`config.mk`:
```
export PLATFORM = asap7
export DESIGN_NAME = pio_pulse_sequencer
export DESIGN_NICKNAME = d
export VERILOG_FILES = /design/src/rtl/pio_pulse_sequencer.sv
export SDC_FILE = /design/constraint.sdc
export NUM_CORES = 1
export LEC_CHECK = 0
export ABC_AREA = 1
export BUFFER_PORTS_ARGS = -buffer_cell BUFx4_ASAP7_75t_R
export CORE_MARGIN = 0.5
export CORE_UTILIZATION = 47
export CORNER = WC
export DETAILED_ROUTE_END_ITERATION = 7
export PLACE_DENSITY = 0.66
export SETUP_SLACK_MARGIN = 2.0
export SLEW_MARGIN = 20
export SYNTH_ARGS = -nofsm -noshare
export SYNTH_HDL_FRONTEND = slang
export SYNTH_SLANG_ARGS = --single-unit
```
`constraint.sdc`:
```
# times in ps, capacitances in fF
create_clock -name clk_clk -period 560 [get_ports clk_clk]
set_input_delay 0 -clock clk_clk [delete_from_list [all_inputs] [get_ports clk_clk]]
set_output_delay 0 -clock clk_clk [all_outputs]
set_load 0.5 [all_outputs]
```
`src/rtl/pio_pulse_sequencer.sv`:
```
// Pulse-train sequencer commanded by an HPS toggle/opcode PIO word; reports {ack,busy,err,armed,done_cnt}.
// Latency: ack 3 edges after a toggle change (SYNC_STAGES=2); pulse_out rises the cycle after FIRE/trigger.
// Backpressure: none; one command per toggle, and commands that cannot run now are dropped and flagged in err.
module pio_pulse_sequencer #(
  parameter int PW_SCALE    = 4,
  parameter int SYNC_STAGES = 2
) (
  input  logic       clk_clk,
  input  logic       reset_reset_n,
  input  logic [7:0] pio_out,
  output logic [7:0] pio_in,
  input  logic       trig_in,
  output logic       pulse_out
);

  typedef enum logic [1:0] {
    IDLE     = 2'd0,
    ARMED    = 2'd1,
    PULSE_HI = 2'd2,
    PULSE_LO = 2'd3
  } state_t;

  localparam logic [2:0] OP_NOP   = 3'd0;
  localparam logic [2:0] OP_WIDTH = 3'd1;
  localparam logic [2:0] OP_COUNT = 3'd2;
  localparam logic [2:0] OP_ARM   = 3'd3;
  localparam logic [2:0] OP_FIRE  = 3'd4;
  localparam logic [2:0] OP_ABORT = 3'd5;
  localparam logic [2:0] OP_CLEAR = 3'd6;
  localparam logic [2:0] OP_RSVD  = 3'd7;

  // 12 bits covers the worst case (15+1)*255-1 = 4079 without wrapping.
  localparam logic [11:0] PW_SCALE_W = 12'(PW_SCALE);

  // Synchronisers and trigger edge detection
  logic [SYNC_STAGES-1:0] tog_sync;
  logic [SYNC_STAGES-1:0] trig_sync;
  logic                   trig_prev;
  logic                   trig_edge;

  // Architectural state
  state_t      state, state_nxt;
  logic        ack;
  logic        err, err_nxt;
  logic [3:0]  done_cnt, done_nxt;
  logic [3:0]  width_reg, width_nxt;
  logic [3:0]  count_reg, count_nxt;
  logic [11:0] wcnt, wcnt_nxt;
  logic [3:0]  pcnt, pcnt_nxt;

  // Command decode
  logic        cmd_vld;
  logic [2:0]  cmd_op;
  logic [3:0]  cmd_arg;
  logic        busy;
  logic        armed;
  logic [11:0] width_load;

  assign cmd_vld = tog_sync[SYNC_STAGES-1] ^ ack;
  assign cmd_op  = pio_out[6:4];
  assign cmd_arg = pio_out[3:0];
  assign busy    = (state != IDLE);
  assign armed   = (state == ARMED);

  // Phase length minus one, so a phase lasts exactly (WIDTH+1)*PW_SCALE clocks.
  assign width_load = ({8'd0, width_reg} + 12'd1) * PW_SCALE_W - 12'd1;

  assign pio_in = {ack, busy, err, armed, done_cnt};

  // Toggle and trigger synchronisers plus a registered trigger rising-edge strobe.
  always_ff @(posedge clk_clk or negedge reset_reset_n) begin
    if (!reset_reset_n) begin
      tog_sync  <= '0;
      trig_sync <= '0;
      trig_prev <= 1'b0;
      trig_edge <= 1'b0;
    end else begin
      tog_sync  <= {tog_sync[SYNC_STAGES-2:0], pio_out[7]};
      trig_sync <= {trig_sync[SYNC_STAGES-2:0], trig_in};
      trig_prev <= trig_sync[SYNC_STAGES-1];
      trig_edge <= trig_sync[SYNC_STAGES-1] & ~trig_prev;
    end
  end

  // State, counters, configuration and status registers.
  always_ff @(posedge clk_clk or negedge reset_reset_n) begin
    if (!reset_reset_n) begin
      state     <= IDLE;
      ack       <= 1'b0;
      err       <= 1'b0;
      done_cnt  <= 4'd0;
      width_reg <= 4'd0;
      count_reg <= 4'd0;
      wcnt      <= 12'd0;
      pcnt      <= 4'd0;
      pulse_out <= 1'b0;
    end else begin
      state     <= state_nxt;
      err       <= err_nxt;
      done_cnt  <= done_nxt;
      width_reg <= width_nxt;
      count_reg <= count_nxt;
      wcnt      <= wcnt_nxt;
      pcnt      <= pcnt_nxt;
      pulse_out <= (state_nxt == PULSE_HI);
      if (cmd_vld) begin
        ack <= ~ack;
      end
    end
  end

  // Sequencing first, then an accepted command overrides it for this cycle.
  always_comb begin
    state_nxt = state;
    err_nxt   = err;
    done_nxt  = done_cnt;
    width_nxt = width_reg;
    count_nxt = count_reg;
    wcnt_nxt  = wcnt;
    pcnt_nxt  = pcnt;

    case (state)
      IDLE: begin
        wcnt_nxt = wcnt;
      end
      ARMED: begin
        if (trig_edge) begin
          state_nxt = PULSE_HI;
          wcnt_nxt  = width_load;
          pcnt_nxt  = count_reg;
        end
      end
      PULSE_HI: begin
        if (wcnt == 12'd0) begin
          state_nxt = PULSE_LO;
          wcnt_nxt  = width_load;
        end else begin
          wcnt_nxt = wcnt - 12'd1;
        end
      end
      PULSE_LO: begin
        if (wcnt == 12'd0) begin
          if (pcnt == 4'd0) begin
            // Burst finished: done_cnt wraps 15 -> 0 naturally.
            state_nxt = IDLE;
            done_nxt  = done_cnt + 4'd1;
          end else begin
            state_nxt = PULSE_HI;
            wcnt_nxt  = width_load;
            pcnt_nxt  = pcnt - 4'd1;
          end
        end else begin
          wcnt_nxt = wcnt - 12'd1;
        end
      end
      default: begin
        state_nxt = IDLE;
      end
    endcase

    if (cmd_vld) begin
      case (cmd_op)
        OP_NOP: begin
          err_nxt = err;
        end
        OP_WIDTH: begin
          if (busy) err_nxt   = 1'b1;
          else      width_nxt = cmd_arg;
        end
        OP_COUNT: begin
          if (busy) err_nxt   = 1'b1;
          else      count_nxt = cmd_arg;
        end
        OP_ARM: begin
          if (busy) err_nxt   = 1'b1;
          else      state_nxt = ARMED;
        end
        OP_FIRE: begin
          if (busy) begin
            err_nxt = 1'b1;
          end else begin
            state_nxt = PULSE_HI;
            wcnt_nxt  = width_load;
            pcnt_nxt  = count_reg;
          end
        end
        OP_ABORT: begin
          // An abort that coincides with the last low phase must not count as completed.
          state_nxt = IDLE;
          wcnt_nxt  = 12'd0;
          pcnt_nxt  = 4'd0;
          done_nxt  = done_cnt;
        end
        OP_CLEAR: begin
          if (busy) begin
            err_nxt = 1'b1;
          end else begin
            err_nxt  = 1'b0;
            done_nxt = 4'd0;
          end
        end
        OP_RSVD: begin
          err_nxt = 1'b1;
        end
        default: begin
          err_nxt = 1'b1;
        end
      endcase
    end
  end

endmodule

```
==> results of run 1 <==
-- metal layers --
metal,vias to the layer above,GRT usage [%],wire (um)
M2,1532,24.01,301
M3,121,19.76,392
M6,0,0,0
M7,-,0,0
M5,0,2.067,12
M1,1076,-,-
M4,17,1.870,44
-- cells in the mapped netlist, drive strengths merged --
cell	number	area (um^2)
TIEHI	1	0.04374
OR3	7	0.6124
OA21	13	1.327
AND3	9	0.8019
AOI211	1	0.1750
BUF	11	0.9185
XNOR2	1	0.1604
NOR2	35	3.412
AO32	1	0.1166
AO21	37	3.237
NAND3	4	0.7727
NAND2	33	3.353
AND4	3	0.3062
INV	45	2.085
OA211	1	0.1166
AOI22	1	0.1458
NOR3	2	0.3208
OAI21	11	1.283
AND2	11	1.079
AOI21	16	1.866
OR2	3	0.2624
XOR2	6	0.9769
OR4	2	0.2041
DFFASRHQN	39	14.78
OAI22	3	0.4374
-- critical path, delay by kind of cell, from the launching register on --
family	cells	cell delay (ps)
buf+inv	1	32
flops	1	146
simple gates	5	225
compound gates	1	40
-- logic make-up (layout without fill, tap and decap cells) --
group / count (synthesis) / count (layout) / synth area share (%)
AND/OR/NAND/NOR: 109 / 109 / 28.67
other: 1 / 39 / 0.1127
XOR/XNOR: 7 / 7 / 2.931
buffers and inverters: 56 / 101 / 7.741
AO/OA/AOI/OAI: 84 / 84 / 22.44
flip-flops: 39 / 39 / 38.11
-- area by class of cell --
type	count	share of cell area (%)
Clock buffer	7	1.540
Clock inverter	1	0.1886
Inverter	45	4.494
Multi-Input combinational cell	200	45.19
Sequential cell	39	31.87
Tap cell	66	4.148
Tie cell	39	3.677
Timing Repair Buffer	48	8.894
-- stage by stage --
| step | cell area, um^2 | instances | power (mW) |
|---|---|---|---|
| floorplan | 40.46 | 334 | 0.2853 |
| global placement | 43.77 | 413 | 0.3131 |
| detailed placement | 43.77 | 413 | 0.3139 |
| CTS | 46.25 | 443 | 0.3549 |
| global route | 46.39 | 445 | 0.3689 |
| finish | 46.39 | 445 | 0.3547 |
-- worst max path at each step --
stage,startpoint,end,cells after the start
2_1_floorplan,wcnt[0]$_DFF_PN0_,done_cnt[2]$_DFFE_PN0P_,8
3_3_place_gp,state[0]$_DFF_PN0_,wcnt[11]$_DFF_PN0_,7
3_5_place_dp,state[0]$_DFF_PN0_,wcnt[11]$_DFF_PN0_,7
4_1_cts,state[0]$_DFF_PN0_,wcnt[11]$_DFF_PN0_,7
5_1_grt,state[0]$_DFF_PN0_,wcnt[11]$_DFF_PN0_,7
6_report,state[0]$_DFF_PN0_,wcnt[11]$_DFF_PN0_,7
-- power groups by stage --
stage	clock [mW]	combinational, mW	sequential [mW]
global route	0.0415	0.211	0.116
CTS	0.0400	0.201	0.114
finish	0.0395	0.201	0.114
global placement	0	0.197	0.116
detailed placement	0	0.198	0.116
floorplan	0	0.174	0.111
==> results_dict.tcl, run 1 <==
set metrics [dict create \
    status "complete, no violations" \
    die_h_um 10.09 \
    core_um2 80.35 \
    n_fill_cell 447 \
    seqCellArea_um2 14.78 \
    cts_root_buf "BUFx2" \
    dp_slack_ps 99.56 \
    switching_share_pct 44.45 \
    whs_path_depth 4 \
    p_sw_mw 0.1577 \
    ant_nets 0 \
    power.static_leakage_nw 459.9 \
    cts_buffer_depth 2 \
    ys_warn_count 1 \
    cp.arrival_ps 529 \
    die-width_um 10.09 \
    drtIter0Drc 57 \
    crit-reg2reg-capture "wcnt[11]$_DFF_PN0_" \
    fin_skew_ps 8.548 \
    end_kind "flip-flop" \
    place.detailed.hpwl_um 571.7 \
    hold_slack_ps 4.834 \
    start_kind "flip-flop" \
    diodes 0 \
    cap_violations 0 \
    start_util_pct 48.29 \
    port_buffers 19 \
    crit_fanout 11 \
    drive_gt1_share_pct 29.55 \
    tns_ps 0 \
    r2r_cells 7 \
    grt_pass1_vias 2537 \
    htree_levels 2 \
    ys_ff_latch 39 \
    num_rows 33 \
    overflow 0 \
    power_frac_seq_pct 32.2 \
    hp-class "in2reg" \
    utilization_pct 57.74 \
    yosysUniqueCellTypes 35 \
    drt-vias-per-instance 6.171 \
    hold_violations 0 \
    dieArea_um2 101.7 \
    clkSinkCount 39 \
    min_period_ps 472.6 \
    setup_ws_ps 87.35 \
    clk_pin_slew_ps 58 \
    setup_viol 0 \
    r2r-start "state[0]$_DFF_PN0_" \
    ys_seq_area_share_pct 38.11 \
    first_pass_iters 4 \
    path_cells "AND2x4, INVx3, AO21x1, NOR2x1, OR2x2, NOR2x1, AND2x2" \
    synth_area_um2 38.80 \
    routed_wl_um 751 \
    critPathMaxStageDelay_ps 146 \
    max_slew.worst_pin.slew_ps 122.2 \
    p_comb_share_pct 56.7 \
    tritoncts "done" \
    syn_inst 296 \
    final_cell_mix "INVx1, DFFASRHQNx1, TIEHIx1, AO21x1, BUFx2" \
    grt_usage_pct 9.783 \
    postCtsSetupBuffers 0 \
    relSlewSlack_pct 61.81 \
    grt_max_degree 40 \
    hold_buffers 22 \
    crit_top_cell "NOR2x1" \
    vdd_drop_max_uv 2054 \
    regMostFlops "wcnt" \
    cp_slowest_cell "DFFASRHQNx1" \
    largest_reg_flops 12 \
    hold_end "width_reg[2]$_DFFE_PN0P_" \
    pwr_density_cell_nw_per_um2 7646 \
    finalMaxSlewViolations 0 \
    clk_latency_ps 82 \
    hp-start "pio_out[2]" \
    criticalPathCategory "reg2reg" \
    pwr-share-clk_pct 11.1 \
    numCtsBuffers 5 \
    syn_to_final_growth_pct 19.58 \
    place_congestion 0.5849 \
    rsz0062_at_grt "false" \
    synth.avg_cell_area_um2 0.1311 \
    fin_crit_sh_pct 84.40 \
    pin_count 20 \
    drc_errors 0 \
    grt_pass1_wl_mm 1.239 \
    dr_total_vias 2746 \
    required_ps 616 \
    nNetsFinal 389 \
    regToRegSetupSlack_ps 87 \
    drt-wirelength-per-cell_um 1.688 \
    multiInputGateArea_um2 20.97 \
    fmax_mhz 2116 \
    p_int_mw 0.1966 \
]
Power figures use the tool's default switching activity.
==> run 2: changes to the inputs <==
PLACE_DENSITY = 0.69   (was 0.66)
clock period = 410 ps   (was 560 ps; I/O delays follow)
==> run 2 against run 1 <==
Effect of this change:
- register-to-register slack worse by 77 ps
- maximum frequency is 18% higher
- setup slack worse by 77 ps
- wire length is 1.1% higher
- cell area is 6.9% higher
- first-iteration DRC count is 68% lower
- largest cell class unchanged
==> results_dict.tcl, run 2 (synthesis results as in run 1) <==
set metrics [dict create \
    diodes 0 \
    multiInputGateArea_um2 21.35 \
    power_frac_seq_pct 28.6 \
    dieArea_um2 101.7 \
    hold_slack_ps 5.935 \
    regToRegSetupSlack_ps 11 \
    criticalPathCategory "reg2reg" \
    die_h_um 10.09 \
    port_buffers 19 \
    min_period_ps 399.2 \
    finalMaxSlewViolations 0 \
    start_kind "flip-flop" \
    seqCellArea_um2 14.78 \
    place_congestion 0.5516 \
    power.static_leakage_nw 524.1 \
    pwr_density_cell_nw_per_um2 10330 \
    p_sw_mw 0.2244 \
    switching_share_pct 43.79 \
    whs_path_depth 4 \
    tritoncts "done" \
    drc_errors 0 \
    pin_count 20 \
    hp-start "pio_out[1]" \
    cts_root_buf "BUFx2" \
    pwr-share-clk_pct 9.5 \
    final_cell_mix "BUFx2, DFFASRHQNx1, TIEHIx1, INVx1, AO21x1" \
    fin_crit_sh_pct 97.35 \
    num_rows 33 \
    regMostFlops "wcnt" \
    drt-wirelength-per-cell_um 1.575 \
    clk_pin_slew_ps 58 \
    status "complete, no violations" \
    grt_pass1_wl_mm 1.250 \
    grt_max_degree 40 \
    instances_no_fill 482 \
    largest_reg_flops 12 \
    die-width_um 10.09 \
    r2r_cells 8 \
    relSlewSlack_pct 64.09 \
    rsz0062_at_grt "true" \
    drt-vias-per-instance 5.975 \
    cts_buffer_depth 2 \
    drive_gt1_share_pct 37.98 \
    syn_to_final_growth_pct 27.81 \
    numCtsBuffers 5 \
    crit_fanout 8 \
    grt_pass1_vias 2760 \
    setup_viol 0 \
    dr_total_vias 2880 \
    hold_violations 0 \
    n_fill_cell 463 \
    required_ps 464 \
    p_int_mw 0.2875 \
    hold_end "width_reg[1]$_DFFE_PN0P_" \
    end_kind "flip-flop" \
    cp.arrival_ps 454 \
    ant_nets 0 \
    first_pass_iters 4 \
    place.detailed.hpwl_um 587.4 \
    drtIter0Drc 18 \
    max_slew.worst_pin.slew_ps 114.9 \
    fin_skew_ps 8.597 \
    start_util_pct 48.29 \
    cap_violations 0 \
    clk_latency_ps 80 \
    vdd_drop_max_uv 3269 \
    clkSinkCount 39 \
    crit-reg2reg-capture "done_cnt[2]$_DFFE_PN0P_" \
    core_um2 80.35 \
    nNetsFinal 426 \
    layout_commonest_cell "BUFx2" \
    htree_levels 2 \
    placed_cells 437 \
    grt_usage_pct 9.843 \
    routed_wl_um 759 \
    overflow 0 \
    p_comb_share_pct 61.9 \
    fmax_mhz 2505 \
    r2r-start "wcnt[1]$_DFF_PN0_" \
    hp-class "in2reg" \
]
==> run 2: changes by cell type in the layout (fill, tap and decap cells not counted), moves of 4 or more <==
cell | before | now
NOR2x2 | 6 | 10
BUFx2 | 33 | 64
NOR2x1 | 29 | 25
BUFx3 | 0 | 5
==> run 2: area by class of cell <==
class | instances | share of cell area (%)
multi-input combinational | 200 | 43.05
tie | 39 | 3.440
clock inverter | 1 | 0.2058
inverter | 45 | 4.234
sequential | 39 | 29.81
clock buffer | 7 | 1.235
tap | 66 | 3.881
timing repair buffer | 85 | 14.14
==> run 2: repair_timing <==
action,4_1_cts,5_1_grt
hold buffers,22,1
setup buffers,6,8
endpoints found under the setup margin,3,23
pin swaps,7,10
hold endpoints to repair,52,1
==> run 2: power groups by stage <==
| stage | combinational [mW] | sequential, mW | clock, mW |
|---|---|---|---|
| 6_report | 0.317 | 0.146 | 0.0488 |
| 5_1_grt | 0.331 | 0.148 | 0.0522 |
| 4_1_cts | 0.310 | 0.146 | 0.0494 |
| 3_5_place_dp | 0.302 | 0.149 | 0 |
| 3_3_place_gp | 0.299 | 0.149 | 0 |
| 2_1_floorplan | 0.239 | 0.152 | 0 |
==> run 2: how the worst max path moves through the flow <==
| stage | from | to | slack [ps] |
|---|---|---|---|
| floorplan | wcnt[0]$_DFF_PN0_ | done_cnt[2]$_DFFE_PN0P_ | -9 |
| finish | wcnt[1]$_DFF_PN0_ | done_cnt[2]$_DFFE_PN0P_ | 11 |
| global route | wcnt[1]$_DFF_PN0_ | pcnt[1]$_DFF_PN0_ | -2 |
| detailed placement | wcnt[2]$_DFF_PN0_ | wcnt[11]$_DFF_PN0_ | 6 |
| global placement | wcnt[1]$_DFF_PN0_ | pcnt[1]$_DFF_PN0_ | 11 |
| CTS | wcnt[0]$_DFF_PN0_ | wcnt[11]$_DFF_PN0_ | 1 |
==> run 2: metal layers <==
metal,wire length (um),part of all wire (%),GRT usage (%),up-vias
M7,0,0,0,-
M6,0,0,0,0
M4,42,5.5,1.870,16
M1,-,-,-,1150
M3,422,56,22.64,101
M5,12,1.6,1.898,0
M2,281,37,20.98,1613
==> run 2: critical path, cell delays in order, from the launching register on <==
cell         delay, ps
DFFASRHQNx1        116
NAND2x2             35
NOR2x2              32
NAND2x2             27
NOR2x2              43
NAND2x2             32
NOR3x1              25
AO21x1              45
NOR2x2              17
==> run 2: per-stage QoR <==
| stage | TNS [ps] | instance area [um^2] | worst slack (ps) | total power [mW] | utilization [%] |
|---|---|---|---|---|---|
| after global routing | -4.782 | 49.59 | -2.295 | 0.5313 | 61.71 |
| final | 0 | 49.59 | 10.85 | 0.5125 | 61.71 |
| after CTS | 0 | 48.62 | 1.498 | 0.5060 | 60.52 |
| after global placement | 0 | 45.74 | 10.65 | 0.4480 | 56.92 |
| after detailed placement | 0 | 45.74 | 5.888 | 0.4503 | 56.92 |
| after floorplan | -13.54 | 40.58 | -9.181 | 0.3910 | - |
==> run 3: changes to the inputs <==
HOLD_SLACK_MARGIN = 10.0   (was unset)
==> run 3 against run 2 <==
Effect of this change:
- critical path type unchanged
- wire length grew 0.26%
- via count grew 0.69%
- highest routed layer unchanged
- non-clock buffer count grew 6
- core utilization grew 0.54 points
- flip-flop and latch count is the same
- cell area grew 0.88%
- power is essentially flat
- clock-buffer cell count is the same
- clock skew grew 0.29 ps
==> results_dict.tcl, run 3 (synthesis results as in run 1) <==
set metrics [dict create \
    drtIter0Drc 20 \
    first_pass_iters 2 \
    finalMaxSlewViolations 0 \
    setup_viol 0 \
    instances_no_fill 488 \
    vdd_drop_max_uv 3276 \
    cts_root_buf "BUFx2" \
    n_fill_cell 459 \
    clk_latency_ps 80 \
    routed_wl_um 761 \
    end_kind "flip-flop" \
    status "complete, no violations" \
    post_dp_cell_area_um2 45.74 \
    ant_nets 0 \
    dieArea_um2 101.7 \
    final_cell_mix "BUFx2, DFFASRHQNx1, TIEHIx1, INVx1, AO21x1" \
    min_period_ps 399.4 \
    regMostFlops "wcnt" \
    cp.arrival_ps 446 \
    power_mw 0.5124 \
    clk_pin_slew_ps 57 \
    grt_max_degree 40 \
    fmax_mhz 2504 \
    grt_pass1_vias 2805 \
    drt-wirelength-per-cell_um 1.559 \
    htree_levels 2 \
    start_util_pct 48.29 \
    overflow 0 \
    cp_slowest_cell "DFFASRHQNx1" \
    dr_total_vias 2900 \
    wl_m3_um 427 \
    hold_slack_ps 7.650 \
    path_cells "XNOR2x2, NOR2x2, BUFx4f, AO21x1, AND2x2, OA21x2, OAI21x1" \
    placed_cells 437 \
    layout_commonest_cell "BUFx2" \
    die_h_um 10.09 \
    hp-class "in2async" \
    clkSinkCount 39 \
    relSlewSlack_pct 63.74 \
    required_ps 457 \
    drt-vias-per-instance 5.943 \
    numCtsBuffers 5 \
    pin_count 20 \
    criticalPathCategory "reg2reg" \
    rsz0062_at_grt "true" \
    core_um2 80.35 \
    max_slew.worst_pin.slew_ps 116.0 \
    crit_fanout 7 \
    nNetsFinal 432 \
    critPathMaxStageDelay_ps 117 \
    num_rows 33 \
    diodes 0 \
    place_congestion 0.5516 \
    fin_crit_sh_pct 97.41 \
    cts_buffer_depth 2 \
    cap_violations 0 \
    syn_to_final_growth_pct 28.94 \
    m2Wirelength_um 277 \
    hold_violations 0 \
    crit_family "flip-flops" \
    start_kind "flip-flop" \
    largest_reg_flops 12 \
    place.detailed.hpwl_um 587.4 \
    tns_ps 0 \
    pwr_density_cell_nw_per_um2 10240 \
    critPathBufInv 1 \
    drive_gt1_share_pct 38.86 \
    drc_errors 0 \
    wl_m4_um 43 \
    grt_pass1_wl_mm 1.265 \
    power.static_leakage_nw 530.8 \
    grt_usage_pct 9.945 \
    tritoncts "done" \
    die-width_um 10.09 \
    finalInstanceArea_um2 50.02 \
    fin_skew_ps 8.890 \
    port_buffers 19 \
]
run 3: final timing paths:
path,cells past startpoint,endpoint,slack [ps],startpoint
worst min-delay path,5,wcnt[11]$_DFF_PN0_,8,reset_reset_n
max in group asynchronous,5,count_reg[0]$_DFFE_PN0P_,350,reset_reset_n
worst max-delay path,7,wcnt[3]$_DFF_PN0_,11,ack$_DFFE_PN0P_
worst max register to register,7,wcnt[3]$_DFF_PN0_,11,ack$_DFFE_PN0P_
min in group clk_clk,4,count_reg[3]$_DFFE_PN0P_,22,pio_out[5]
worst min register to register,1,trig_sync[1]$_DFF_PN0_,69,trig_sync[0]$_DFF_PN0_
run 3: per-stage QoR:
stage                     util [%]  worst slack (ps)
after floorplan                  -            -9.181
after global placement       56.92             10.65
after detailed placement     56.92             5.888
after CTS                    61.06             1.498
after global routing         62.26            -2.295
final                        62.26             10.62
run 3: where the power goes:
| part | switching, mW | internal [mW] | leakage (nW) |
|---|---|---|---|
| logic | 0.167 | 0.150 | 432 |
| registers | 0.0276 | 0.119 | 87.8 |
| clock network | 0.0292 | 0.0194 | 10.7 |
run 3: cell type report:
class	instances	area, um^2	area share (%)
Sequential cell	39	14.78	29.55
Inverter	45	2.100	4.197
Timing Repair Buffer	91	7.450	14.89
Tap cell	66	1.925	3.847
Tie cell	39	1.706	3.410
Multi-Input combinational cell	200	21.35	42.67
Clock inverter	1	0.1021	0.2040
Clock buffer	7	0.6124	1.224
run 3: timing repair:
action	in CTS	in global routing
setup buffers	6	8
pin swaps	7	10
hold buffers	28	1
hold endpoints to repair	55	2
endpoints found under the setup margin	3	23
run 3: worst reg2reg max path, delay by kind of cell (launching register included):
family | cells | stage delay [ps]
AO/OA/AOI/OAI | 3 | 90
XOR/XNOR | 1 | 59
buffers and inverters | 1 | 41
flip-flops | 1 | 117
AND/OR/NAND/NOR | 2 | 59
run 3: metal layers:
layer | up-vias | part of all wire, % | track usage (%)
M7 | - | 0 | 0
M6 | 0 | 0 | 0
M5 | 0 | 1.6 | 1.940
M4 | 16 | 5.7 | 2.033
M3 | 113 | 56 | 22.88
M2 | 1609 | 36 | 21.02
M1 | 1162 | - | -
